[src/rtl/ps2_pkg.sv]
// rtl/ps2_pkg.sv - shared PS/2 host definitions
// Purpose: transmitter state encoding, PS/2 command constants, default timing
//          constants and the host-to-device frame builder.
// Ports:   none (package).
package ps2_pkg;

  typedef enum logic [2:0] {
    IDLE      = 3'd0,
    INHIBIT   = 3'd1,
    START     = 3'd2,
    SEND      = 3'd3,
    ACK       = 3'd4,
    WAIT_IDLE = 3'd5
  } tx_state_t;

  localparam logic [7:0] CMD_SET_LED = 8'hED;
  localparam logic [7:0] CMD_ECHO    = 8'hEE;
  localparam logic [7:0] CMD_ENABLE  = 8'hF4;
  localparam logic [7:0] CMD_RESET   = 8'hFF;
  localparam logic [7:0] ACK_BYTE    = 8'hFA;

  // 50 MHz system clock: 100 us inhibit, 15 ms transfer timeout
  localparam int DEF_INHIBIT_CYC = 5000;
  localparam int DEF_TIMEOUT_CYC = 750000;
  localparam int DEF_FILT_LEN    = 4;

  // Bits shifted out after the start bit, LSB first: data, odd parity, stop.
  function automatic logic [9:0] make_frame(input logic [7:0] d);
    return {1'b1, ~^d, d};
  endfunction

endpackage

[src/rtl/ps2_host_tx_if.sv]
// rtl/ps2_host_tx_if.sv - command byte handshake between client and PS/2 transmitter
// Purpose: groups the byte request/response signals of ps2_host_tx.
// Signals: tx_data  command byte            (master -> slave)
//          tx_valid request                 (master -> slave)
//          tx_ready transmitter idle        (slave -> master)
//          busy     transfer in progress    (slave -> master)
//          tx_done  byte sent and acked     (slave -> master, 1-cycle pulse)
//          tx_err   no ack or timeout       (slave -> master, 1-cycle pulse)
interface ps2_host_tx_if;

  logic [7:0] tx_data;
  logic       tx_valid;
  logic       tx_ready;
  logic       busy;
  logic       tx_done;
  logic       tx_err;

  modport master (
    output tx_data, tx_valid,
    input  tx_ready, busy, tx_done, tx_err
  );

  modport slave (
    input  tx_data, tx_valid,
    output tx_ready, busy, tx_done, tx_err
  );

endinterface

[src/rtl/ps2_line_sync.sv]
// rtl/ps2_line_sync.sv - PS/2 pad synchronizer, clock glitch filter and fall strobe
// Purpose: brings the asynchronous PS/2 clock/data pads into the clk domain and
//          produces a one-cycle strobe on each accepted ps2_clk falling edge.
// Ports:   clk, rst   system clock, async active-high reset
//          clk_pad    raw ps2_clk pad sample
//          data_pad   raw ps2_data pad sample
//          clk_sync   2-flop synchronized ps2_clk
//          data_sync  2-flop synchronized ps2_data
//          clk_fall   1-cycle pulse when the filtered clock goes 1->0
module ps2_line_sync #(
  parameter int FILT_LEN = 4
) (
  input  logic clk,
  input  logic rst,
  input  logic clk_pad,
  input  logic data_pad,
  output logic clk_sync,
  output logic data_sync,
  output logic clk_fall
);

  localparam int CW = $clog2(FILT_LEN + 1);
  localparam logic [CW-1:0] CNT_LAST = CW'(FILT_LEN - 1);

  logic          clk_meta;
  logic          data_meta;
  logic          clk_filt;
  logic [CW-1:0] cnt;

  // Idle bus level is high, so the synchronizers reset to 1.
  always_ff @(posedge clk or posedge rst) begin
    if (rst) begin
      clk_meta  <= 1'b1;
      clk_sync  <= 1'b1;
      data_meta <= 1'b1;
      data_sync <= 1'b1;
    end else begin
      clk_meta  <= clk_pad;
      clk_sync  <= clk_meta;
      data_meta <= data_pad;
      data_sync <= data_meta;
    end
  end

  // cnt counts consecutive synced samples that differ from the filtered level;
  // the FILT_LEN-th one flips the level. Any agreeing sample restarts the run.
  always_ff @(posedge clk or posedge rst) begin
    if (rst) begin
      clk_filt <= 1'b1;
      cnt      <= '0;
      clk_fall <= 1'b0;
    end else begin
      clk_fall <= 1'b0;
      if (clk_sync == clk_filt) begin
        cnt <= '0;
      end else if (cnt == CNT_LAST) begin
        clk_filt <= clk_sync;
        cnt      <= '0;
        clk_fall <= clk_filt;
      end else begin
        cnt <= cnt + 1'b1;
      end
    end
  end

endmodule

[src/rtl/ps2_host_tx.sv]
// rtl/ps2_host_tx.sv - PS/2 host-to-device command byte transmitter
// Purpose: inhibits the bus, issues a start bit, shifts out one command byte
//          with odd parity and stop bit on device clock falls, checks the
//          device ack and reports done/err. Lines are driven open-drain via
//          output enables (pad = oe ? 1'b0 : 1'bz at the top level).
// Ports:   clk, rst     system clock, async active-high reset
//          tx           byte handshake (ps2_host_tx_if.slave)
//          ps2_clk_in   PS/2 clock pad sample (async)
//          ps2_data_in  PS/2 data pad sample (async)
//          ps2_clk_oe   1 = pull ps2_clk low
//          ps2_data_oe  1 = pull ps2_data low
module ps2_host_tx
  import ps2_pkg::*;
#(
  parameter int INHIBIT_CYC = DEF_INHIBIT_CYC,
  parameter int TIMEOUT_CYC = DEF_TIMEOUT_CYC,
  parameter int FILT_LEN    = DEF_FILT_LEN
) (
  input  logic          clk,
  input  logic          rst,
  ps2_host_tx_if.slave  tx,
  input  logic          ps2_clk_in,
  input  logic          ps2_data_in,
  output logic          ps2_clk_oe,
  output logic          ps2_data_oe
);

  localparam int IW = (INHIBIT_CYC > 1) ? $clog2(INHIBIT_CYC) : 1;
  localparam int TW = $clog2(TIMEOUT_CYC + 1);
  localparam logic [IW-1:0] INH_LAST = IW'(INHIBIT_CYC - 1);
  localparam logic [TW-1:0] TO_LAST  = TW'(TIMEOUT_CYC);

  tx_state_t     state;
  tx_state_t     state_nxt;
  logic [9:0]    frame;
  logic [3:0]    bit_idx;
  logic [IW-1:0] inh_cnt;
  logic [TW-1:0] to_cnt;
  logic          data_bit_oe;
  logic          ack_q;

  logic          clk_sync;
  logic          data_sync;
  logic          clk_fall;

  logic          on_wire;
  logic          inh_last;
  logic          timed_out;
  logic          lines_idle;

  ps2_line_sync #(
    .FILT_LEN (FILT_LEN)
  ) u_line_sync (
    .clk       (clk),
    .rst       (rst),
    .clk_pad   (ps2_clk_in),
    .data_pad  (ps2_data_in),
    .clk_sync  (clk_sync),
    .data_sync (data_sync),
    .clk_fall  (clk_fall)
  );

  // Timeout window covers everything after the clock is handed to the device.
  assign on_wire    = (state == SEND) || (state == ACK) || (state == WAIT_IDLE);
  assign inh_last   = (inh_cnt == INH_LAST);
  assign timed_out  = on_wire && (to_cnt == TO_LAST);
  assign lines_idle = clk_sync && data_sync;

  // State register
  always_ff @(posedge clk or posedge rst) begin
    if (rst) begin
      state <= IDLE;
    end else begin
      state <= state_nxt;
    end
  end

  // Next-state logic
  always_comb begin
    state_nxt = state;
    unique case (state)
      IDLE:      if (tx.tx_valid) state_nxt = INHIBIT;
      INHIBIT:   if (inh_last) state_nxt = START;
      START:     state_nxt = SEND;
      SEND: begin
        if (timed_out)                         state_nxt = IDLE;
        else if (clk_fall && bit_idx == 4'd9)  state_nxt = ACK;
      end
      ACK: begin
        if (timed_out)      state_nxt = IDLE;
        else if (clk_fall)  state_nxt = WAIT_IDLE;
      end
      WAIT_IDLE: if (timed_out || lines_idle) state_nxt = IDLE;
      default:   state_nxt = IDLE;
    endcase
  end

  // Frame shifter, counters and ack capture
  always_ff @(posedge clk or posedge rst) begin
    if (rst) begin
      frame       <= '0;
      bit_idx     <= '0;
      inh_cnt     <= '0;
      to_cnt      <= '0;
      data_bit_oe <= 1'b0;
      ack_q       <= 1'b0;
    end else begin
      unique case (state)
        IDLE: begin
          if (tx.tx_valid) begin
            frame   <= make_frame(tx.tx_data);
            inh_cnt <= '0;
          end
        end
        INHIBIT: inh_cnt <= inh_cnt + 1'b1;
        START: begin
          // Start bit (data low) stays on the line until the first fall.
          to_cnt      <= '0;
          bit_idx     <= '0;
          data_bit_oe <= 1'b1;
          ack_q       <= 1'b0;
        end
        SEND: begin
          to_cnt <= to_cnt + 1'b1;
          if (clk_fall) begin
            data_bit_oe <= ~frame[0];
            frame       <= {1'b0, frame[9:1]};
            bit_idx     <= bit_idx + 1'b1;
          end
        end
        ACK: begin
          to_cnt <= to_cnt + 1'b1;
          if (clk_fall) ack_q <= ~data_sync;
        end
        WAIT_IDLE: to_cnt <= to_cnt + 1'b1;
        default: ;
      endcase
    end
  end

  // Outputs; a timeout releases data in the same cycle the error pulses.
  always_comb begin
    tx.tx_ready = (state == IDLE);
    tx.busy     = (state != IDLE);
    ps2_clk_oe  = (state == INHIBIT) || (state == START);
    ps2_data_oe = (state == START) ||
                  (((state == SEND) || (state == ACK)) && data_bit_oe && !timed_out);
    tx.tx_done  = (state == WAIT_IDLE) && lines_idle && ack_q && !timed_out;
    tx.tx_err   = timed_out || ((state == WAIT_IDLE) && lines_idle && !ack_q);
  end

endmodule

[src/flat_wrapper.sv]
// flat-port wrapper written by rule: the top's interface ports become plain ports
module ps2_host_tx_flat import ps2_pkg::*;
#(
  parameter int INHIBIT_CYC = DEF_INHIBIT_CYC,
  parameter int TIMEOUT_CYC = DEF_TIMEOUT_CYC,
  parameter int FILT_LEN    = DEF_FILT_LEN
)
  (clk, rst, ps2_clk_in, ps2_data_in, ps2_clk_oe, ps2_data_oe, tx_tx_data, tx_tx_valid, tx_tx_ready, tx_busy, tx_tx_done, tx_tx_err);
  ps2_host_tx_if tx_i ();
  input  logic clk;
  input  logic rst;
  input  logic ps2_clk_in;
  input  logic ps2_data_in;
  output logic ps2_clk_oe;
  output logic ps2_data_oe;
  input wire logic [$bits(tx_i.tx_data)-1:0] tx_tx_data;
  input wire logic [$bits(tx_i.tx_valid)-1:0] tx_tx_valid;
  output wire logic [$bits(tx_i.tx_ready)-1:0] tx_tx_ready;
  output wire logic [$bits(tx_i.busy)-1:0] tx_busy;
  output wire logic [$bits(tx_i.tx_done)-1:0] tx_tx_done;
  output wire logic [$bits(tx_i.tx_err)-1:0] tx_tx_err;
  assign tx_i.tx_data = tx_tx_data;
  assign tx_i.tx_valid = tx_tx_valid;
  assign tx_tx_ready = tx_i.tx_ready;
  assign tx_busy = tx_i.busy;
  assign tx_tx_done = tx_i.tx_done;
  assign tx_tx_err = tx_i.tx_err;
  ps2_host_tx #(.INHIBIT_CYC(INHIBIT_CYC), .TIMEOUT_CYC(TIMEOUT_CYC), .FILT_LEN(FILT_LEN)) u_core (.clk(clk), .rst(rst), .tx(tx_i), .ps2_clk_in(ps2_clk_in), .ps2_data_in(ps2_data_in), .ps2_clk_oe(ps2_clk_oe), .ps2_data_oe(ps2_data_oe));
endmodule
[config.mk]
export PLATFORM = asap7
export DESIGN_NAME = ps2_host_tx_flat
export DESIGN_NICKNAME = d
export VERILOG_FILES = /design/src/rtl/ps2_pkg.sv /design/src/rtl/ps2_host_tx_if.sv /design/src/rtl/ps2_line_sync.sv /design/src/rtl/ps2_host_tx.sv /design/src/flat_wrapper.sv
export SDC_FILE = /design/constraint.sdc
export NUM_CORES = 1
export LEC_CHECK = 0
export ABC_AREA = 1
export BUFFER_PORTS_ARGS = -buffer_cell BUFx3_ASAP7_75t_R
export CAP_MARGIN = 0
export CORE_AREA = 1 1 19.1 10.3
export CORNER = TC
export DETAILED_ROUTE_END_ITERATION = 6
export DIE_AREA = 0 0 20.1 11.3
export MAX_ROUTING_LAYER = M5
export SLEW_MARGIN = 30
export SYNTH_ARGS = -nofsm -noshare
export SYNTH_HDL_FRONTEND = slang
export SYNTH_SLANG_ARGS = --single-unit
export TNS_END_PERCENT = 10
[constraint.sdc]
# times in ps, capacitances in fF
create_clock -name clk -period 280 [get_ports clk]
set_clock_uncertainty 15 [all_clocks]
set_input_delay 28 -clock clk [delete_from_list [all_inputs] [get_ports clk]]
set_output_delay 28 -clock clk [all_outputs]
set_load 0.5 [all_outputs]
[asap7_excerpts/config.mk]
# Some lines of asap7/config.mk
# The design's config.mk overrides what is set with ?=.
export DONT_USE_CELLS          = *x1p*_ASAP7* *xp*_ASAP7*
export DONT_USE_CELLS          += SDF* ICG*
export IO_PLACER_H             ?= M4
export IO_PLACER_V             ?= M5
export PLACE_DENSITY ?= 0.60
export MIN_ROUTING_LAYER       ?= M2
export MIN_CLK_ROUTING_LAYER   ?= M4
export MAX_ROUTING_LAYER       ?= M7
[asap7_excerpts/tech.lef]
# Some lines of asap7/lef/asap7_tech_1x_201209.lef
LAYER M2
  TYPE ROUTING ;
  DIRECTION HORIZONTAL ;
  WIDTH 0.018 ;
  PITCH 0.045 0.036 ;
END M2
LAYER M3
  TYPE ROUTING ;
  DIRECTION VERTICAL ;
  PITCH 0.036 ;
  WIDTH 0.018 ;
END M3
LAYER M4
  TYPE ROUTING ;
  DIRECTION HORIZONTAL ;
  PITCH 0.048 ;
  WIDTH 0.024 ;
END M4
LAYER M5
  TYPE ROUTING ;
  DIRECTION VERTICAL ;
  PITCH 0.048 ;
  WIDTH 0.024 ;
END M5
LAYER M6
  TYPE ROUTING ;
  DIRECTION HORIZONTAL ;
  PITCH 0.064 ;
  WIDTH 0.032 ;
END M6
LAYER M7
  TYPE ROUTING ;
  DIRECTION VERTICAL ;
  PITCH 0.064 ;
  WIDTH 0.032 ;
  TYPE ROUTING ;
  DIRECTION VERTICAL ;
END M7
# Some lines of asap7/lef/asap7sc7p5t_28_R_1x_220121a.lef
SITE asap7sc7p5t
  CLASS CORE ;
  SIZE 0.054 BY 0.270 ;
END asap7sc7p5t
[asap7_excerpts/setRC.tcl]
# Some lines of asap7/setRC.tcl
# Resistance in kohm and capacitance in fF, per um of wire. Final timing uses extracted values instead.
set_layer_rc -layer M2 -resistance 4.62311E-02 -capacitance 1.84542E-01
set_layer_rc -layer M3 -resistance 3.63251E-02 -capacitance 1.53955E-01
set_layer_rc -layer M4 -resistance 2.03083E-02 -capacitance 1.89434E-01
set_layer_rc -layer M5 -resistance 1.93005E-02 -capacitance 1.71593E-01
set_layer_rc -layer M6 -resistance 1.18619E-02 -capacitance 1.76146E-01
set_layer_rc -layer M7 -resistance 1.25311E-02 -capacitance 1.47030E-01
set_wire_rc -signal -resistance 3.23151E-02 -capacitance 1.73323E-01
set_wire_rc -clock -resistance 5.13971E-02 -capacitance 1.44549E-01
[asap7_excerpts/cells.lib]
/* Parts of the Liberty data used for synthesis and timing (excerpt, values as in the source).
   Cells: for some kinds of gate, the type with the most total area after synthesis of the first
   run. Some cells of the worst setup path after synthesis of the first run are included. Delay
   tables are given for some arcs of that path. Further tables are examples, with their first few
   index points only. Units and nominal conditions, the same in each file, are given once.
   Everything else is left out. */
/* asap7/lib/NLDM/asap7sc7p5t_SEQ_RVT_TT_nldm_220123.lib */
library (asap7sc7p5t_SEQ_RVT_TT_nldm_220123) {
  delay_model : table_lookup;
  capacitive_load_unit (1,ff);
  leakage_power_unit : "1pW";
  time_unit : "1ps";
  voltage_unit : "1V";
  nom_temperature : 25;
  nom_voltage : 0.7;
  operating_conditions (PVT_0P7V_25C) {
    process : 1;
    temperature : 25;
    voltage : 0.7;
  }
  lu_table_template (delay_template_7x7) {
    variable_1 : input_net_transition;
    variable_2 : total_output_net_capacitance;
  }
  power_lut_template (passive_power_template_7x1) {
    variable_1 : input_transition_time;
  }
  cell (DFFASRHQNx1_ASAP7_75t_R) {
    area : 0.37908;
    leakage_power () {
      value : 288.555;
    }
    pin (QN) {
      direction : output;
      function : "IQN";
      max_capacitance : 46.08;
      timing () {
        related_pin : "CLK";
        timing_sense : non_unate;
        timing_type : rising_edge;
        cell_fall (delay_template_7x7) {
          index_1 ("5, 10, 20, 40, 80, 160, 320");
          index_2 ("0.72, 1.44, 2.88, 5.76, 11.52, 23.04, 46.08");
          values ( \
            "52.3163, 58.133, 67.2161, 80.6453, 102.26, 141.037, 216.121", \
            "54.0278, 59.8579, 68.9454, 82.3745, 103.994, 142.767, 217.848", \
            "57.3852, 63.2169, 72.3062, 85.7377, 107.359, 146.133, 221.215", \
            "63.0432, 68.8819, 77.9739, 91.4094, 113.046, 151.79, 226.828", \
            "71.2421, 77.1001, 86.1947, 99.6339, 121.274, 160.028, 235.072", \
            "82.509, 88.3227, 97.4044, 110.844, 132.466, 171.227, 246.26", \
            "97.6352, 103.419, 112.47, 125.896, 147.549, 186.348, 261.403" \
          );
        }
      }
    }
    pin (CLK) {
      direction : input;
      capacitance : 0.462899;
      rise_capacitance : 0.462899;
      fall_capacitance : 0.461096;
      internal_power () {
        when : "(!D * !RESETN * !SETN * !QN)";
        rise_power (passive_power_template_7x1) {
          index_1 ("5, 10, 20");
          values ( \
            "0.267014, 0.264108, 0.259228" \
          );
        }
      }
    }
    pin (D) {
      direction : input;
      capacitance : 0.561679;
      rise_capacitance : 0.561679;
      fall_capacitance : 0.558755;
    }
    pin (RESETN) {
      direction : input;
      capacitance : 0.73979;
      rise_capacitance : 0.73979;
      fall_capacitance : 0.737324;
    }
    pin (SETN) {
      direction : input;
      capacitance : 1.07945;
      rise_capacitance : 1.07724;
      fall_capacitance : 1.07945;
    }
    ff (IQN,IQNN) {
      clear : "!SETN";
      clocked_on : "CLK";
      next_state : "!D";
      preset : "!RESETN";
    }
  }
}
/* asap7/lib/NLDM/asap7sc7p5t_SIMPLE_RVT_TT_nldm_211120.lib.gz */
library (asap7sc7p5t_SIMPLE_RVT_TT_nldm_211120) {
  lu_table_template (delay_template_7x7_x1) {
    variable_1 : input_net_transition;
    variable_2 : total_output_net_capacitance;
  }
  cell (NAND2x1_ASAP7_75t_R) {
    area : 0.08748;
    leakage_power () {
      value : 91.2355;
    }
    pin (Y) {
      direction : output;
      function : "(!A) + (!B)";
      max_capacitance : 46.08;
    }
    pin (A) {
      direction : input;
      capacitance : 0.990183;
      rise_capacitance : 0.990183;
      fall_capacitance : 0.953971;
    }
    pin (B) {
      direction : input;
      capacitance : 0.990331;
      rise_capacitance : 0.988843;
      fall_capacitance : 0.990331;
    }
  }
  cell (NAND2x2_ASAP7_75t_R) {
    area : 0.1458;
    pin (Y) {
      direction : output;
      function : "(!A) + (!B)";
      max_capacitance : 92.16;
      timing () {
        related_pin : "B";
        timing_sense : negative_unate;
        timing_type : combinational;
        cell_rise (delay_template_7x7_x1) {
          index_1 ("5, 10, 20, 40, 80, 160, 320");
          index_2 ("1.44, 2.88, 5.76, 11.52, 23.04, 46.08, 92.16");
          values ( \
            "8.55846, 11.6375, 17.5814, 29.141, 52.0179, 97.6616, 188.907", \
            "10.295, 13.3457, 19.2224, 30.8196, 53.7091, 99.3381, 190.594", \
            "13.4508, 16.9193, 22.8014, 34.3481, 57.3793, 103.087, 194.19", \
            "17.9853, 22.6464, 30.0821, 42.0118, 64.8345, 110.384, 201.503", \
            "24.4276, 30.8978, 40.9095, 56.0028, 79.8764, 125.16, 216.191", \
            "33.6499, 42.5444, 56.2274, 77.4247, 108.551, 155.981, 247.081", \
            "47.8284, 59.1631, 78.1231, 107.036, 149.713, 212.42, 307.624" \
          );
        }
      }
    }
    pin (A) {
      direction : input;
      capacitance : 1.92205;
      rise_capacitance : 1.92205;
      fall_capacitance : 1.84754;
    }
    pin (B) {
      direction : input;
      capacitance : 2.03952;
      rise_capacitance : 2.03814;
      fall_capacitance : 2.03952;
    }
  }
  cell (NOR2x1_ASAP7_75t_R) {
    area : 0.08748;
    leakage_power () {
      value : 82.0628;
    }
    pin (Y) {
      direction : output;
      function : "(!A * !B)";
      max_capacitance : 46.08;
    }
    pin (A) {
      direction : input;
      capacitance : 1.00136;
      rise_capacitance : 0.963743;
      fall_capacitance : 1.00136;
    }
    pin (B) {
      direction : input;
      capacitance : 1.01718;
      rise_capacitance : 1.01718;
      fall_capacitance : 1.01471;
    }
  }
}
## After elaboration in Yosys (flattened, before gate mapping)

Index checks and enable logic that the tools add are counted.

| storage, ports and cells | value |
|---|---|
| register bits after elaboration | 61 |
| logic and storage cells | 94 |
| output and inout bits | 6 |

| cells by class | value |
|---|---|
| multiplexer cells | 24 |
| reduce and logical (&&, ||, !) cells | 32 |
| eq/ne operators | 17 |
| bitwise gates (word level) | 3 |
| add/subtract/negate cells | 4 |

Operators by type and width:

| kind | number |
|---|---|
| 20-bit case mux with 2 select lines | 1 |
| 3-bit two-way mux | 9 |
| 13-bit case mux with 2 select lines | 1 |
| 20-bit by 1-bit adder with 20-bit output, second input constant | 1 |
| 20-bit equality test, second input constant | 1 |
| 10-bit two-way mux | 2 |
| 10-bit case mux with 2 select lines | 1 |
| 3-bit case mux with 6 select lines | 1 |
| 13-bit by 1-bit adder with 13-bit output, second input constant | 1 |
| 13-bit equality test, second input constant | 1 |
| 13-bit two-way mux | 1 |
| 2-bit nonzero test | 5 |
| 3-bit by 2-bit equality test with 1-bit output, second input constant | 3 |
| 1-bit logical AND | 9 |
| 2-bit inequality test, second input constant | 4 |
| 4-bit case mux with 2 select lines | 1 |
| 2-bit AND reduction | 4 |
| 8-bit XNOR reduction | 1 |
| 3-bit equality test, second input constant | 2 |
| 1-bit logical OR | 6 |
| 3-bit by 2-bit inequality test with 1-bit output, second input constant | 2 |
| 5-bit AND reduction | 1 |
| 4-bit by 1-bit adder with 4-bit output, second input constant | 1 |
| 4-bit equality test, second input constant | 1 |
| other kinds (13) | 20 |

## Longest topological paths before layout

Gate-level depths: netlist of the first run.

| logic depth | value |
|---|---|
| word-level depth | 7 |
| depth in mapped cells | 10 |
| mapped depth without buffers | 9 |

## By module

A second synthesis of the first run with hierarchy kept.

| second synthesis, totals | value |
|---|---|
| cells, all modules | 434 |
| area, all modules | 57.474 sq um |

Modules (own cells, without submodules):

| module | cells an instance | times used | area an instance (sq um) | sequential area each (sq um) |
|---|---|---|---|---|
| ps2_host_tx | 402 | 1 | 52.051 | 19.712 |
| ps2_line_sync | 32 | 1 | 5.424 | 3.412 |

## Worst setup path before layout of the first run

Ideal clock, no wire load.

| timing path | value |
|---|---|
| kind | register -> register |
| start point | reg u_core.state[0] |
| end point | reg u_core.to_cnt[12] |
| buffers on the path | 1 |
| cell stages (with the launch flop) | 9 |
| data arrival time | 277.2 ps |
| slack | -40.4 ps |
| cells stage by stage | DFFASRHQNx1 > NAND2x2 > NOR2x2 > AOI211x1 > BUFx6f > NOR2x2 > NAND2x2 > NOR2x1 > NOR3x1 |

| between the ends | value |
|---|---|
| longest elaborated chain between the ends | 3 |
| elaborated cells between the ends (all ways) | 7 |
| classes of those cells | 4 x eq/ne; 1 x mux; 2 x reduce/logical |

Ends and longest elaborated chain:

| what | RTL line | RTL |
|---|---|---|
| start, declared | ps2_host_tx.sv:33 | `tx_state_t state;` |
| start signal, assigned | ps2_host_tx.sv:74 | `state <= state_nxt;` |
| 3-bit equality test / 3-bit by 2-bit equality test with 1-bit output (equally long branches) | ps2_host_tx.sv:108 | `unique case (state)` |
| 3-bit OR reduction (no line) | -- |  |
| 20-bit case mux with 2 select lines / 2-bit nonzero test (equally long branches) | -- |  |
| end signal, assigned | ps2_host_tx.sv:124 | `to_cnt <= to_cnt + 1'b1;` |
| end signal, assigned | ps2_host_tx.sv:132 | `to_cnt <= to_cnt + 1'b1;` |
| end signal, assigned | ps2_host_tx.sv:135 | `WAIT_IDLE: to_cnt <= to_cnt + 1'b1;` |
| end, declared | ps2_host_tx.sv:38 | `logic [TW-1:0] to_cnt;` |

Parallel ways exist; a longest one is shown, timed or not.
A chain may end at the register's enable or synchronous reset.

## Worst setup path after layout of the first run

| timing path | value |
|---|---|
| start point | reg u_core.state[0] |
| end point | out tx_tx_err |

| between the ends | value |
|---|---|
| longest elaborated chain between the ends | 5 |
| elaborated cells between the ends (all ways) | 9 |
| classes of those cells | 3 x eq/ne; 6 x reduce/logical |

Ends and longest elaborated chain:

| what | RTL line | RTL |
|---|---|---|
| 3-bit by 2-bit equality test with 1-bit output / 3-bit equality test (equally long branches) | ps2_host_tx.sv:64 | `assign on_wire = (state == SEND) \|\| (state == ACK) \|\| (state == WAIT_IDLE);` |
| 1-bit logical OR (2 in series) | ps2_host_tx.sv:64 |  |
| 1-bit logical AND | ps2_host_tx.sv:66 | `assign timed_out = on_wire && (to_cnt == TO_LAST);` |
| 1-bit logical OR (*) | ps2_host_tx.sv:149 | `tx.tx_err = timed_out \|\| ((state == WAIT_IDLE) && lines_idle && !ack_q);` |
| end, declared | flat_wrapper.sv:21 | `output wire logic [$bits(tx_i.tx_err)-1:0] tx_tx_err;` |

Mark *: on every way between the ends. The rest lies on a longest branch, timed or not.

## Cells and area after synthesis of the first run, for the excerpt's cell types

Cells by type:

| cell | number | area of all instances (sq um) |
|---|---|---|
| DFFASRHQNx1 | 61 | 23.124 |
| NOR2x1 | 63 | 5.511 |
| NAND2x1 | 51 | 4.461 |
| NAND2x2 | 5 | 0.729 |
| other types (33) | 239 | 22.249 |
| all cells | 419 | 56.075 |

## Slew, load and delay along the worst setup path after synthesis of the first run

Ideal clock, no wire load.

| launch | value |
|---|---|
| kind | register -> register |
| launch clock arrival | 0.0 ps |

Arcs:

| cell | timing arc | edge in and out | slew at the input (ps) | load (fF) | cell delay (ps) | output arrival (ps) |
|---|---|---|---|---|---|---|
| DFFASRHQNx1 | CLK to QN | rise to fall | 0.0 | 7.64 | 86.0 | 86.0 |
| NAND2x2 | A to Y | fall to rise | 68.0 | 5.21 | 38.7 | 124.7 |
| NOR2x2 | B to Y | rise to fall | 42.9 | 3.97 | 22.8 | 147.5 |
| AOI211x1 | B to Y | fall to rise | 24.1 | 2.39 | 27.6 | 175.0 |
| BUFx6f | A to Y | rise to rise | 41.0 | 9.13 | 29.9 | 204.9 |
| NOR2x2 | B to Y | rise to fall | 18.5 | 8.41 | 23.8 | 228.7 |
| NAND2x2 | B to Y | fall to rise | 35.6 | 2.13 | 19.1 | 247.8 |
| NOR2x1 | B to Y | rise to fall | 20.4 | 1.24 | 14.0 | 261.8 |
| NOR3x1 | C to Y | fall to rise | 21.8 | 0.56 | 15.4 | 277.2 |

| end of the path | value |
|---|---|
| data arrival time | 277.2 ps |
| data required time | 236.9 ps |
| slack | -40.4 ps |

==> results of run 1 <==
-- per-stage QoR --
step | setup slack [ps] | util
6_report | -61.99 | 0.4464
3_5_place_dp | -19.60 | 0.4076
2_1_floorplan | -37.47 | -
4_1_cts | -65.70 | 0.4391
3_3_place_gp | -16.14 | 0.4076
5_1_grt | -72.35 | 0.4464
-- worst paths after layout --
path / endpoint / slack, ps
worst min-delay path: u_core.frame[2]$_DFFE_PP0P_ / 7
min in group asynchronous: u_core.to_cnt[11]$_DFFE_PP0P_ / 12
max in group asynchronous: u_core.state[2]$_DFFE_PP0P_ / 150
worst max register to register: u_core.to_cnt[7]$_DFFE_PP0P_ / -40
worst min register to register: u_core.u_line_sync.clk_sync$_DFF_PP1_ / 29
worst max-delay path: tx_tx_err / -62
-- timing repair --
action | in CTS | in global routing
hold buffers | 21 | 0
gates resized for setup | 21 | 9
pin swaps | 14 | 11
setup buffers | 11 | 10
hold endpoints to repair | 27 | 0
endpoints found under the setup margin | 23 | 39
-- flip-flops by register name (all words and copies together), names as in the netlist --
name,count
u_core.to_cnt,20
u_core.inh_cnt,13
u_core.frame,10
u_core.bit_idx,4
u_core.state,3
u_core.u_line_sync.cnt,3
u_core.ack_q,1
u_core.data_bit_oe,1
u_core.u_line_sync.clk_fall,1
u_core.u_line_sync.clk_filt,1
u_core.u_line_sync.clk_meta,1
u_core.u_line_sync.clk_sync,1
u_core.u_line_sync.data_meta,1
u_core.u_line_sync.data_sync,1
-- cell usage in the layout (no fill, tap or decap), types with 9 or more instances in the layout --
master,Yosys,layout
OAI21x1_ASAP7_75t_R,24,24
TIEHIx1_ASAP7_75t_R,1,61
BUFx6f_ASAP7_75t_R,2,18
AO21x1_ASAP7_75t_R,40,40
BUFx3_ASAP7_75t_R,1,80
INVx1_ASAP7_75t_R,51,49
BUFx2_ASAP7_75t_R,6,23
AND3x1_ASAP7_75t_R,18,16
NAND2x1_ASAP7_75t_R,51,49
BUFx4_ASAP7_75t_R,0,9
NOR2x2_ASAP7_75t_R,6,9
NOR2x1_ASAP7_75t_R,63,60
AND2x2_ASAP7_75t_R,19,18
DFFASRHQNx1_ASAP7_75t_R,61,61
-- per-layer routing --
layer	up-vias	part of all wire
M7	-	0
M6	0	0
M5	0	0.016
M4	22	0.073
M3	192	0.43
M2	2380	0.48
M1	1658	-
-- power by group through the flow --
stage	clock network, mW	registers (mW)	logic [mW]
finish	0.206	0.328	0.704
global route	0.217	0.332	0.736
CTS	0.209	0.327	0.676
detailed placement	0	0.335	0.619
global placement	0	0.335	0.613
floorplan	0	0.341	0.412
-- cells by family (layout without fill, tap and decap cells) --
logic type                Yosys count  count (layout)
AOI/OAI and AO/OA                  90              90
xor gates and xnor gates           10              10
buffers and inverters              68             197
DFF                                61              61
other                               1              61
and+or+nand+nor                   189             189
-- worst min-delay path, delay by kind of cell --
kind            cells  cell delay, ps
buf+inv             2              32
compound gates      2              39
-- cell type report --
cell class | instances | area [um2] | share of cell area
Tie cell | 61 | 2.668 | 0.03610
Timing Repair Buffer | 123 | 11.77 | 0.1592
Clock buffer | 14 | 1.648 | 0.02229
Inverter | 58 | 2.814 | 0.03807
Tap cell | 68 | 1.983 | 0.02683
Clock inverter | 2 | 0.1604 | 0.002170
Sequential cell | 61 | 23.12 | 0.3129
Multi-Input combinational cell | 289 | 29.74 | 0.4024
==> results.py, run 1 <==
metrics = {
    "logic_synthesis": {
        "syn-mean-instance-area_um2": 0.1338,
        "synthTopCellsByCount": "NOR2x1_ASAP7_75t_R, DFFASRHQNx1_ASAP7_75t_R, INVx1_ASAP7_75t_R, NAND2x1_ASAP7_75t_R, AO21x1_ASAP7_75t_R",
        "synth_area_um2": 56.08,
        "synth-adder-area-share": 0,
        "ys_ff_latch": 61,
        "netlist_instances": 419,
        "synth_area_leaders": "DFFASRHQNx1_ASAP7_75t_R, NOR2x1_ASAP7_75t_R, NAND2x1_ASAP7_75t_R",
        "synth.yosys.warnings": 1,
        "ys_seq_area_frac": 0.4124,
        "synth_cell_type_count": 37,
        "post-synth-top-count-cell": "NOR2x1_ASAP7_75t_R",
        "synth_top_area_share": 0.4124,
        "ys_async_sr_fraction": 1.000,
        "synth_xor_xnor_area_share": 0.02860,
        "synth_compound_area_frac": 0.1721,
        "ys_dominant_reg_cell": "DFFASRHQNx1_ASAP7_75t_R",
        "synth_comb_area_leader": "simple AND/OR/NAND/NOR gates",
        "yosysTopAreaCell": "DFFASRHQNx1_ASAP7_75t_R",
        "synth-simple-area-share": 0.3211,
    },
    "placed_design": {
        "gp_congestion": 0.6675,
        "placement.cell_area_um2": 67.49,
        "total_half_perimeter_wirelength_after_legalization_and_detailed_placement_um": 875.6,
        "placed_cells": 618,
        "place.port_buffers": 18,
    },
    "setup_path": {
        "critical_path.startpoint_type": "flop",
        "critical_path_class": "reg -> out",
        "critical_path.reg2reg.startpoint": "u_core.state[1]$_DFFE_PP0P_",
        "crit_slowest_cell": "DFFASRHQNx1_ASAP7_75t_R",
        "critical-path-top-delay-family": "flip-flops",
        "critPathMostFrequentCell": "BUFx6f_ASAP7_75t_R",
        "critical_path_cell_count": 8,
        "bufs_and_invs_on_worst_path": 4,
        "worstPathArrival_ps": 299,
        "delay_of_the_slowest_critical_path_stage_ps": 73,
        "end_kind": "primary output",
        "critical_path_maximum_fanout": 4,
        "required_time_at_the_worst_slack_endpoint_ps": 237,
        "crit_path_cell_trace": "BUFx6f -> INVx5 -> BUFx6f -> AND3x4 -> OR3x1 -> AND3x1 -> AO21x1 -> BUFx3",
        "ff2ff_path_depth": 11,
        "crit_start": "u_core.state[0]$_DFFE_PP0P_",
    },
    "clock_tree": {
        "cts_bufs_inserted": 9,
        "tritoncts": "done",
        "cts-root-to-sink-buffers": 2,
        "worst_setup_hold_path_clk_slew_ps": 21,
        "clock_tree.htree_level_count": 3,
        "clock_latency_ps": 63,
        "clkSinkCount": 61,
        "cts.root.buffer_cell": "BUFx4_ASAP7_75t_R",
    },
    "grt": {
        "global_route_m4_utilization": 0.01952,
        "most_used_routing_layer": "M2",
        "grt_first_pass_wirelength_um": 1870,
        "grt-ovfl-total": 0,
        "grt_start_max_net_pins": 38,
        "grt_util_m2": 0.1759,
        "number_of_global_route_vias_before_repair": 3847,
        "global_route.usage.m3": 0.1117,
        "track_usage": 0.08475,
    },
    "timing": {
        "slew_of_the_pin_with_the_lowest_slew_margin_ps": 93.40,
        "final_max_slew_viol_count": 0,
        "final.min_clock_period_ps": 342.0,
        "final_min_period_over_clock_period": 1.221,
        "max_freq_mhz": 2924,
        "timing.setup.tns_ps": -958.4,
        "timing.final.ws_setup_ps": -61.99,
        "fin_hold_ws_ps": 6.617,
        "final_hold_violations": 0,
        "rsz0062_at_grt": "yes",
        "slew-limit-headroom": 0.7081,
        "setup-violations-final": 34,
    },
    "route": {
        "detailedRoute.firstPassIterationCount": 4,
        "wl_m2_um": 560,
        "postRouteWirelength_um": 1162,
        "avgViaCountPerCell": 6.290,
        "ant_nets": 0,
        "initialDrtViolationCount": 76,
        "via_count": 4252,
        "wl_m3_um": 496,
        "post-route-drc-count": 0,
        "route.m4.wl_um": 85,
        "detail_route.wl_per_cell_um": 1.719,
    },
    "pwr": {
        "power.total_mw": 1.238,
        "powerDensity_mw_per_mm2": 16750,
        "leakage_nw": 60.52,
        "net-switching-power_mw": 0.5040,
        "vdd_ir_drop_max_v": 0.003874,
        "power_frac_seq": 0.265,
        "power.clock.fraction": 0.167,
        "power.share.combinational": 0.569,
        "p_int_mw": 0.7338,
        "switching_power_share_of_the_total": 0.4072,
    },
    "floorplan": {
        "die_width_um": 20.10,
        "design.core.area_um2": 165.6,
        "start_util": 0.3387,
        "design.die.area_um2": 227.1,
        "number_of_placement_rows": 34,
        "die_height_um": 11.30,
        "io_pins": 19,
    },
    "worst_hold_path": {
        "min-delay-path-class": "in -> reg",
        "hold-path-cell-count": 4,
        "hold_path_startpoint": "tx_tx_data[2]",
    },
    "run_status": {
        "violations_in_the_final_reports": "negative setup slack",
        "run_status": "finished with violations",
    },
    "layout": {
        "syn2layout_area_growth_pct": 31.80,
        "insertedDiodeCount": 0,
        "fill_cells": 839,
        "layout.cell_area.non_filler_um2": 73.91,
        "share_of_layout_cells_above_drive_strength_1": 0.3421,
        "layout.cells.non_filler": 676,
        "finalNetCount": 616,
    },
    "job": {
        "cap_violations": 0,
    },
}
(Power assumes the default switching activity.)
==> run 2, diff against run 1 <==
--- a/config.mk
+++ b/config.mk
@@ -6,12 +6,12 @@
 export NUM_CORES = 1
 export LEC_CHECK = 0
 export ABC_AREA = 1
-export BUFFER_PORTS_ARGS = -buffer_cell BUFx3_ASAP7_75t_R
+export BUFFER_PORTS_ARGS = -buffer_cell BUFx2_ASAP7_75t_R
 export CAP_MARGIN = 0
-export CORE_AREA = 1 1 19.1 10.3
+export CORE_AREA = 1 1 13.8 14
 export CORNER = TC
 export DETAILED_ROUTE_END_ITERATION = 6
-export DIE_AREA = 0 0 20.1 11.3
+export DIE_AREA = 0 0 14.8 15
 export MAX_ROUTING_LAYER = M5
 export SLEW_MARGIN = 30
 export SYNTH_ARGS = -nofsm -noshare
==> results.py, run 2 (synthesis results as in run 1) <==
metrics = {
    "layout": {
        "finalCoreUtilization": 0.4518,
        "share_of_layout_cells_above_drive_strength_1": 0.3300,
        "insertedDiodeCount": 0,
        "registers.top_by_ff_count": "u_core.to_cnt",
        "largest_registers": "u_core.to_cnt (20), u_core.inh_cnt (13), u_core.frame (10)",
        "fill_cells": 828,
        "layout.cell_area.non_filler_um2": 73.06,
        "final_cell_mix": "NOR2x1_ASAP7_75t_R, DFFASRHQNx1_ASAP7_75t_R, TIEHIx1_ASAP7_75t_R",
        "layout.cells.non_filler": 688,
        "syn2layout_area_growth_pct": 30.29,
        "finalNetCount": 602,
        "largest_register_ff_count": 20,
    },
    "route": {
        "via_count": 4043,
        "detailedRoute.firstPassIterationCount": 3,
        "avgViaCountPerCell": 5.876,
        "initialDrtViolationCount": 97,
        "postRouteWirelength_um": 1056,
        "detail_route.wl_per_cell_um": 1.535,
        "ant_nets": 0,
        "post-route-drc-count": 0,
    },
    "floorplan": {
        "io_pins": 19,
        "die_height_um": 15,
        "design.die.area_um2": 222.0,
        "design.core.area_um2": 161.7,
        "start_util": 0.3467,
        "die_width_um": 14.80,
        "number_of_placement_rows": 47,
    },
    "timing": {
        "setup-violations-final": 40,
        "final_min_period_over_clock_period": 1.186,
        "timing.setup.tns_ps": -820.0,
        "final_max_slew_viol_count": 0,
        "slew_of_the_pin_with_the_lowest_slew_margin_ps": 116.3,
        "rsz0062_at_grt": "yes",
        "timing.final.ws_setup_ps": -51.95,
        "slew-limit-headroom": 0.6365,
        "final.min_clock_period_ps": 332.0,
        "max_freq_mhz": 3012,
        "final_hold_violations": 0,
        "fin_hold_ws_ps": 4.966,
    },
    "run_status": {
        "run_status": "finished with violations",
        "violations_in_the_final_reports": "negative setup slack",
    },
    "clock_tree": {
        "worst_setup_hold_path_clk_slew_ps": 21,
        "cts-root-to-sink-buffers": 2,
        "cts.root.buffer_cell": "BUFx4_ASAP7_75t_R",
        "clock_tree.htree_level_count": 3,
        "clock_latency_ps": 63,
        "cts_bufs_inserted": 9,
        "tritoncts": "done",
        "clkSinkCount": 61,
    },
    "setup_path": {
        "critPathMostFrequentCell": "BUFx3_ASAP7_75t_R",
        "crit_path_cell_trace": "BUFx3 -> NAND2x2 -> NOR2x2 -> BUFx6f -> OR3x1 -> AND3x2 -> AO21x1 -> BUFx3",
        "crit_slowest_cell": "DFFASRHQNx1_ASAP7_75t_R",
        "critical_path_cell_count": 8,
        "bufs_and_invs_on_worst_path": 3,
        "critical_path.reg2reg.startpoint": "u_core.state[0]$_DFFE_PP0P_",
        "critical_path_class": "reg -> out",
        "delay_of_the_slowest_critical_path_stage_ps": 58,
        "critical_path.startpoint_type": "flop",
        "critical_path.endpoint": "tx_tx_err",
        "r2r_setup_slack_ps": -37,
        "ff2ff_path_depth": 10,
        "crit_start": "u_core.state[1]$_DFFE_PP0P_",
        "worstPathArrival_ps": 289,
        "critical-path-top-delay-family": "simple AND/OR/NAND/NOR gates",
        "critical_path_maximum_fanout": 4,
        "timing.rr.end": "u_core.to_cnt[17]$_DFFE_PP0P_",
        "required_time_at_the_worst_slack_endpoint_ps": 237,
        "end_kind": "primary output",
    },
    "grt": {
        "grt_start_max_net_pins": 26,
        "grt-ovfl-total": 0,
        "number_of_global_route_vias_before_repair": 3886,
        "track_usage": 0.08127,
        "grt_first_pass_wirelength_um": 1776,
    },
    "job": {
        "cap_violations": 0,
    },
    "placed_design": {
        "place.port_buffers": 18,
        "total_half_perimeter_wirelength_after_legalization_and_detailed_placement_um": 780,
        "gp_congestion": 0.5985,
        "placement.cell_area_um2": 66.94,
        "placed_cells": 634,
    },
    "pwr": {
        "leakage_nw": 57.42,
        "powerDensity_mw_per_mm2": 16320,
        "vdd_ir_drop_max_v": 0.004161,
    },
    "worst_hold_path": {
        "min-delay-path-class": "in -> async",
    },
}
[run 2: repair_timing]
action,4_1_cts,5_1_grt
gates resized for setup,23,12
setup buffers,13,6
hold buffers,19,0
endpoints found under the hold margin,29,0
endpoints found under the setup margin,20,46
pin swaps,11,9
[run 2: how the worst min path moves through the flow]
stage / slack (ps) / end / cells past startpoint / startpoint
final: 5 / u_core.to_cnt[3]$_DFFE_PP0P_ / 4 / rst
after global routing: 3 / u_core.to_cnt[3]$_DFFE_PP0P_ / 4 / rst
after CTS: 6 / u_core.to_cnt[3]$_DFFE_PP0P_ / 4 / rst
after detailed placement: 19 / u_core.u_line_sync.data_meta$_DFF_PP1_ / 1 / ps2_data_in
after global placement: 18 / u_core.u_line_sync.clk_meta$_DFF_PP1_ / 1 / ps2_clk_in
after floorplan: 3 / u_core.u_line_sync.clk_meta$_DFF_PP1_ / 0 / ps2_clk_in
[run 2: metal layers]
| metal | vias to the layer above | part of all wire | routed length (um) | GRT usage |
|---|---|---|---|---|
| M7 | - | 0 | 0 | - |
| M6 | 0 | 0 | 0 | - |
| M5 | 0 | 0.031 | 33 | 0.02156 |
| M4 | 33 | 0.056 | 59 | 0.01759 |
| M3 | 137 | 0.53 | 556 | 0.1294 |
| M2 | 2243 | 0.38 | 406 | 0.1355 |
| M1 | 1630 | - | - | - |
[run 2: cell type report]
| class | instances | area (um2) | area share |
|---|---|---|---|
| Inverter | 58 | 2.814 | 0.03852 |
| Sequential cell | 61 | 23.12 | 0.3165 |
| Tap cell | 94 | 2.741 | 0.03752 |
| Tie cell | 61 | 2.668 | 0.03652 |
| Clock buffer | 16 | 1.764 | 0.02415 |
| Multi-Input combinational cell | 289 | 29.80 | 0.4079 |
| Timing Repair Buffer | 109 | 10.15 | 0.1389 |
[run 2: where the power goes]
group / switching [mW] / internal [mW]
Clock: 0.0901 / 0.110
Sequential: 0.0514 / 0.275
Combinational: 0.342 / 0.323
Total: 0.484 / 0.709
[run 2: per-stage QoR]
| step | setup slack [ps] | power [mW] |
|---|---|---|
| final | -51.95 | 1.193 |
| after global routing | -64.09 | 1.243 |
| after CTS | -57.25 | 1.182 |
| after detailed placement | -7.738 | 0.9184 |
| after global placement | -5.679 | 0.9125 |
| after floorplan | -37.47 | 0.7532 |
[run 2: tightest hold or removal path, stage by stage]
cell               delay, ps
BUFx2_ASAP7_75t_R         15
BUFx2_ASAP7_75t_R         17
BUFx2_ASAP7_75t_R         18
INVx2_ASAP7_75t_R         38
==> run 3, diff against run 2 <==
--- a/config.mk
+++ b/config.mk
@@ -17,4 +17,4 @@
 export SYNTH_ARGS = -nofsm -noshare
 export SYNTH_HDL_FRONTEND = slang
 export SYNTH_SLANG_ARGS = --single-unit
-export TNS_END_PERCENT = 10
+export TNS_END_PERCENT = 30
==> results.py, run 3 (synthesis results as in run 1) <==
metrics = {
    "setup_path": {
        "crit_start": "u_core.state[2]$_DFFE_PP0P_",
        "delay_of_the_slowest_critical_path_stage_ps": 68,
        "critical_path.endpoint": "tx_tx_err",
        "critical-path-top-delay-family": "simple AND/OR/NAND/NOR gates",
        "end_kind": "primary output",
        "required_time_at_the_worst_slack_endpoint_ps": 237,
        "critical_path_maximum_fanout": 3,
        "crit_path_cell_trace": "BUFx3 -> NAND2x2 -> BUFx6f -> NOR2x2 -> OR3x1 -> AND3x1 -> AO21x1 -> BUFx3",
        "worstPathArrival_ps": 294,
        "ff2ff_path_depth": 12,
        "critical_path_cell_count": 8,
        "critical_path.startpoint_type": "flop",
        "bufs_and_invs_on_worst_path": 3,
        "critical_path.reg2reg.startpoint": "u_core.state[2]$_DFFE_PP0P_",
        "critPathMostFrequentCell": "BUFx3_ASAP7_75t_R",
        "critical_path_class": "reg -> out",
        "timing.rr.end": "u_core.state[0]$_DFFE_PP0P_",
        "crit_slowest_cell": "DFFASRHQNx1_ASAP7_75t_R",
        "r2r_setup_slack_ps": -20,
    },
    "layout": {
        "fill_cells": 818,
        "largest_registers": "u_core.to_cnt (20), u_core.inh_cnt (13), u_core.frame (10)",
        "registers.top_by_ff_count": "u_core.to_cnt",
        "syn2layout_area_growth_pct": 34.35,
        "finalNetCount": 622,
        "area_used_by_multi_input_combinational_logic_um2": 30.08,
        "final_common_cell": "BUFx3_ASAP7_75t_R",
        "final_cell_mix": "BUFx3_ASAP7_75t_R, DFFASRHQNx1_ASAP7_75t_R, TIEHIx1_ASAP7_75t_R",
        "seq_area_um2": 23.12,
        "insertedDiodeCount": 0,
        "share_of_layout_cells_above_drive_strength_1": 0.3583,
        "largest_register_ff_count": 20,
    },
    "grt": {
        "global_route.usage.m3": 0.1312,
        "grt_first_pass_wirelength_um": 1820,
        "grt-ovfl-total": 0,
        "grt_util_m2": 0.1452,
        "number_of_global_route_vias_before_repair": 3960,
        "track_usage": 0.08436,
        "global_route_m4_utilization": 0.01560,
        "most_used_routing_layer": "M2",
        "grt_start_max_net_pins": 24,
    },
    "clock_tree": {
        "tritoncts": "done",
        "clock_latency_ps": 63,
        "cts.root.buffer_cell": "BUFx4_ASAP7_75t_R",
        "clock_tree.htree_level_count": 3,
        "clkSinkCount": 61,
        "worst_setup_hold_path_clk_slew_ps": 21,
        "cts-root-to-sink-buffers": 2,
        "cts_bufs_inserted": 9,
    },
    "pwr": {
        "leakage_nw": 60.98,
        "vdd_ir_drop_max_v": 0.003736,
        "powerDensity_mw_per_mm2": 17020,
    },
    "placed_design": {
        "gp_congestion": 0.6113,
        "place.port_buffers": 18,
        "preCtsSetupSlack_ps": -16.42,
        "total_half_perimeter_wirelength_after_legalization_and_detailed_placement_um": 813.7,
    },
    "run_status": {
        "run_status": "finished with violations",
        "violations_in_the_final_reports": "negative setup slack",
    },
    "timing": {
        "final.min_clock_period_ps": 336.7,
        "slew-limit-headroom": 0.6712,
        "rsz0062_at_grt": "yes",
        "final_min_period_over_clock_period": 1.203,
        "final_hold_violations": 0,
        "final_max_slew_viol_count": 0,
        "timing.final.ws_setup_ps": -56.71,
        "fin_hold_ws_ps": 1.996,
        "slew_of_the_pin_with_the_lowest_slew_margin_ps": 105.2,
        "setup-violations-final": 30,
        "max_freq_mhz": 2970,
    },
    "route": {
        "avgViaCountPerCell": 5.761,
        "detail_route.wl_per_cell_um": 1.531,
        "via_count": 4079,
        "ant_nets": 0,
        "postRouteWirelength_um": 1084,
        "initialDrtViolationCount": 39,
        "detailedRoute.firstPassIterationCount": 3,
        "post-route-drc-count": 0,
    },
    "floorplan": {
        "io_pins": 19,
        "die_width_um": 14.80,
        "design.core.area_um2": 161.7,
        "die_height_um": 15,
        "start_util": 0.3467,
        "design.die.area_um2": 222.0,
        "number_of_placement_rows": 47,
    },
    "worst_hold_path": {
        "min-delay-path-class": "in -> async",
    },
    "job": {
        "cap_violations": 0,
    },
}
run 3: cell types whose count changed in the layout (fill, tap and decap cells not counted), moves of 2 or more:
cell | before | now
BUFx6f_ASAP7_75t_R | 15 | 13
INVx4_ASAP7_75t_R | 2 | 4
BUFx2_ASAP7_75t_R | 36 | 32
BUFx10_ASAP7_75t_R | 1 | 3
NAND2x1_ASAP7_75t_R | 47 | 45
BUFx3_ASAP7_75t_R | 60 | 83
NAND2x2_ASAP7_75t_R | 9 | 11
run 3: cell type report:
| class | count | share of cell area |
|---|---|---|
| Timing Repair Buffer | 129 | 0.1566 |
| Clock inverter | 1 | 0.001161 |
| Tie cell | 61 | 0.03542 |
| Multi-Input combinational cell | 289 | 0.3993 |
| Tap cell | 94 | 0.03638 |
| Inverter | 58 | 0.03832 |
| Clock buffer | 15 | 0.02593 |
| Sequential cell | 61 | 0.3069 |
run 3: worst min-delay path by stage:
stage	depth (start not counted)	to	slack, ps
floorplan	0	u_core.u_line_sync.clk_meta$_DFF_PP1_	3
global placement	1	u_core.u_line_sync.data_meta$_DFF_PP1_	19
detailed placement	1	u_core.u_line_sync.data_meta$_DFF_PP1_	19
CTS	4	u_core.bit_idx[3]$_DFFE_PP0P_	1
global route	4	u_core.bit_idx[3]$_DFFE_PP0P_	0.1
finish	4	u_core.bit_idx[3]$_DFFE_PP0P_	2
run 3: layer usage:
layer / part of all wire / vias up / wire [um]
M7: 0 / - / 0
M3: 0.52 / 110 / 561
M5: 0.029 / 0 / 31
M6: 0 / 0 / 0
M1: - / 1670 / -
M4: 0.044 / 26 / 48
M2: 0.41 / 2273 / 443
run 3: metrics by stage:
step / total power, mW / utilization / setup TNS, ps / instances / instance area [um2]
2_1_floorplan: 0.7649 / - / -487.8 / 479 / 59.02
3_3_place_gp: 0.9459 / 0.4208 / -105.4 / 644 / 68.04
3_5_place_dp: 0.9521 / 0.4208 / -215.5 / 644 / 68.04
4_1_cts: 1.279 / 0.4618 / -352.3 / 701 / 74.68
5_1_grt: 1.335 / 0.4658 / -739.8 / 708 / 75.33
6_report: 1.282 / 0.4658 / -436.7 / 708 / 75.33
run 3: report_power, final:
part | switching (mW) | leakage (nW) | internal (mW) | total (mW)
clock | 0.0955 | 2.64 | 0.131 | 0.226
combinational | 0.369 | 48.9 | 0.369 | 0.738
sequential | 0.0426 | 9.47 | 0.275 | 0.318
run 3: worst register-to-register path, stage by stage (launching register included):
cell	delay, ps
DFFASRHQNx1_ASAP7_75t_R	68
BUFx3_ASAP7_75t_R	28
NAND2x2_ASAP7_75t_R	14
BUFx6f_ASAP7_75t_R	18
NOR2x2_ASAP7_75t_R	11
BUFx3_ASAP7_75t_R	20
BUFx6f_ASAP7_75t_R	19
BUFx4f_ASAP7_75t_R	20
OAI21x1_ASAP7_75t_R	8
NAND2x1_ASAP7_75t_R	11
AOI21x1_ASAP7_75t_R	23
NAND2x1_ASAP7_75t_R	15
NAND2x1_ASAP7_75t_R	14
run 3: what timing repair did:
item,CTS,global route
setup buffers,23,9
hold endpoints to repair,28,0
gates cloned,1,0
resized for setup,33,4
pin swaps,23,19
setup endpoints to repair,36,38
hold buffers,19,0
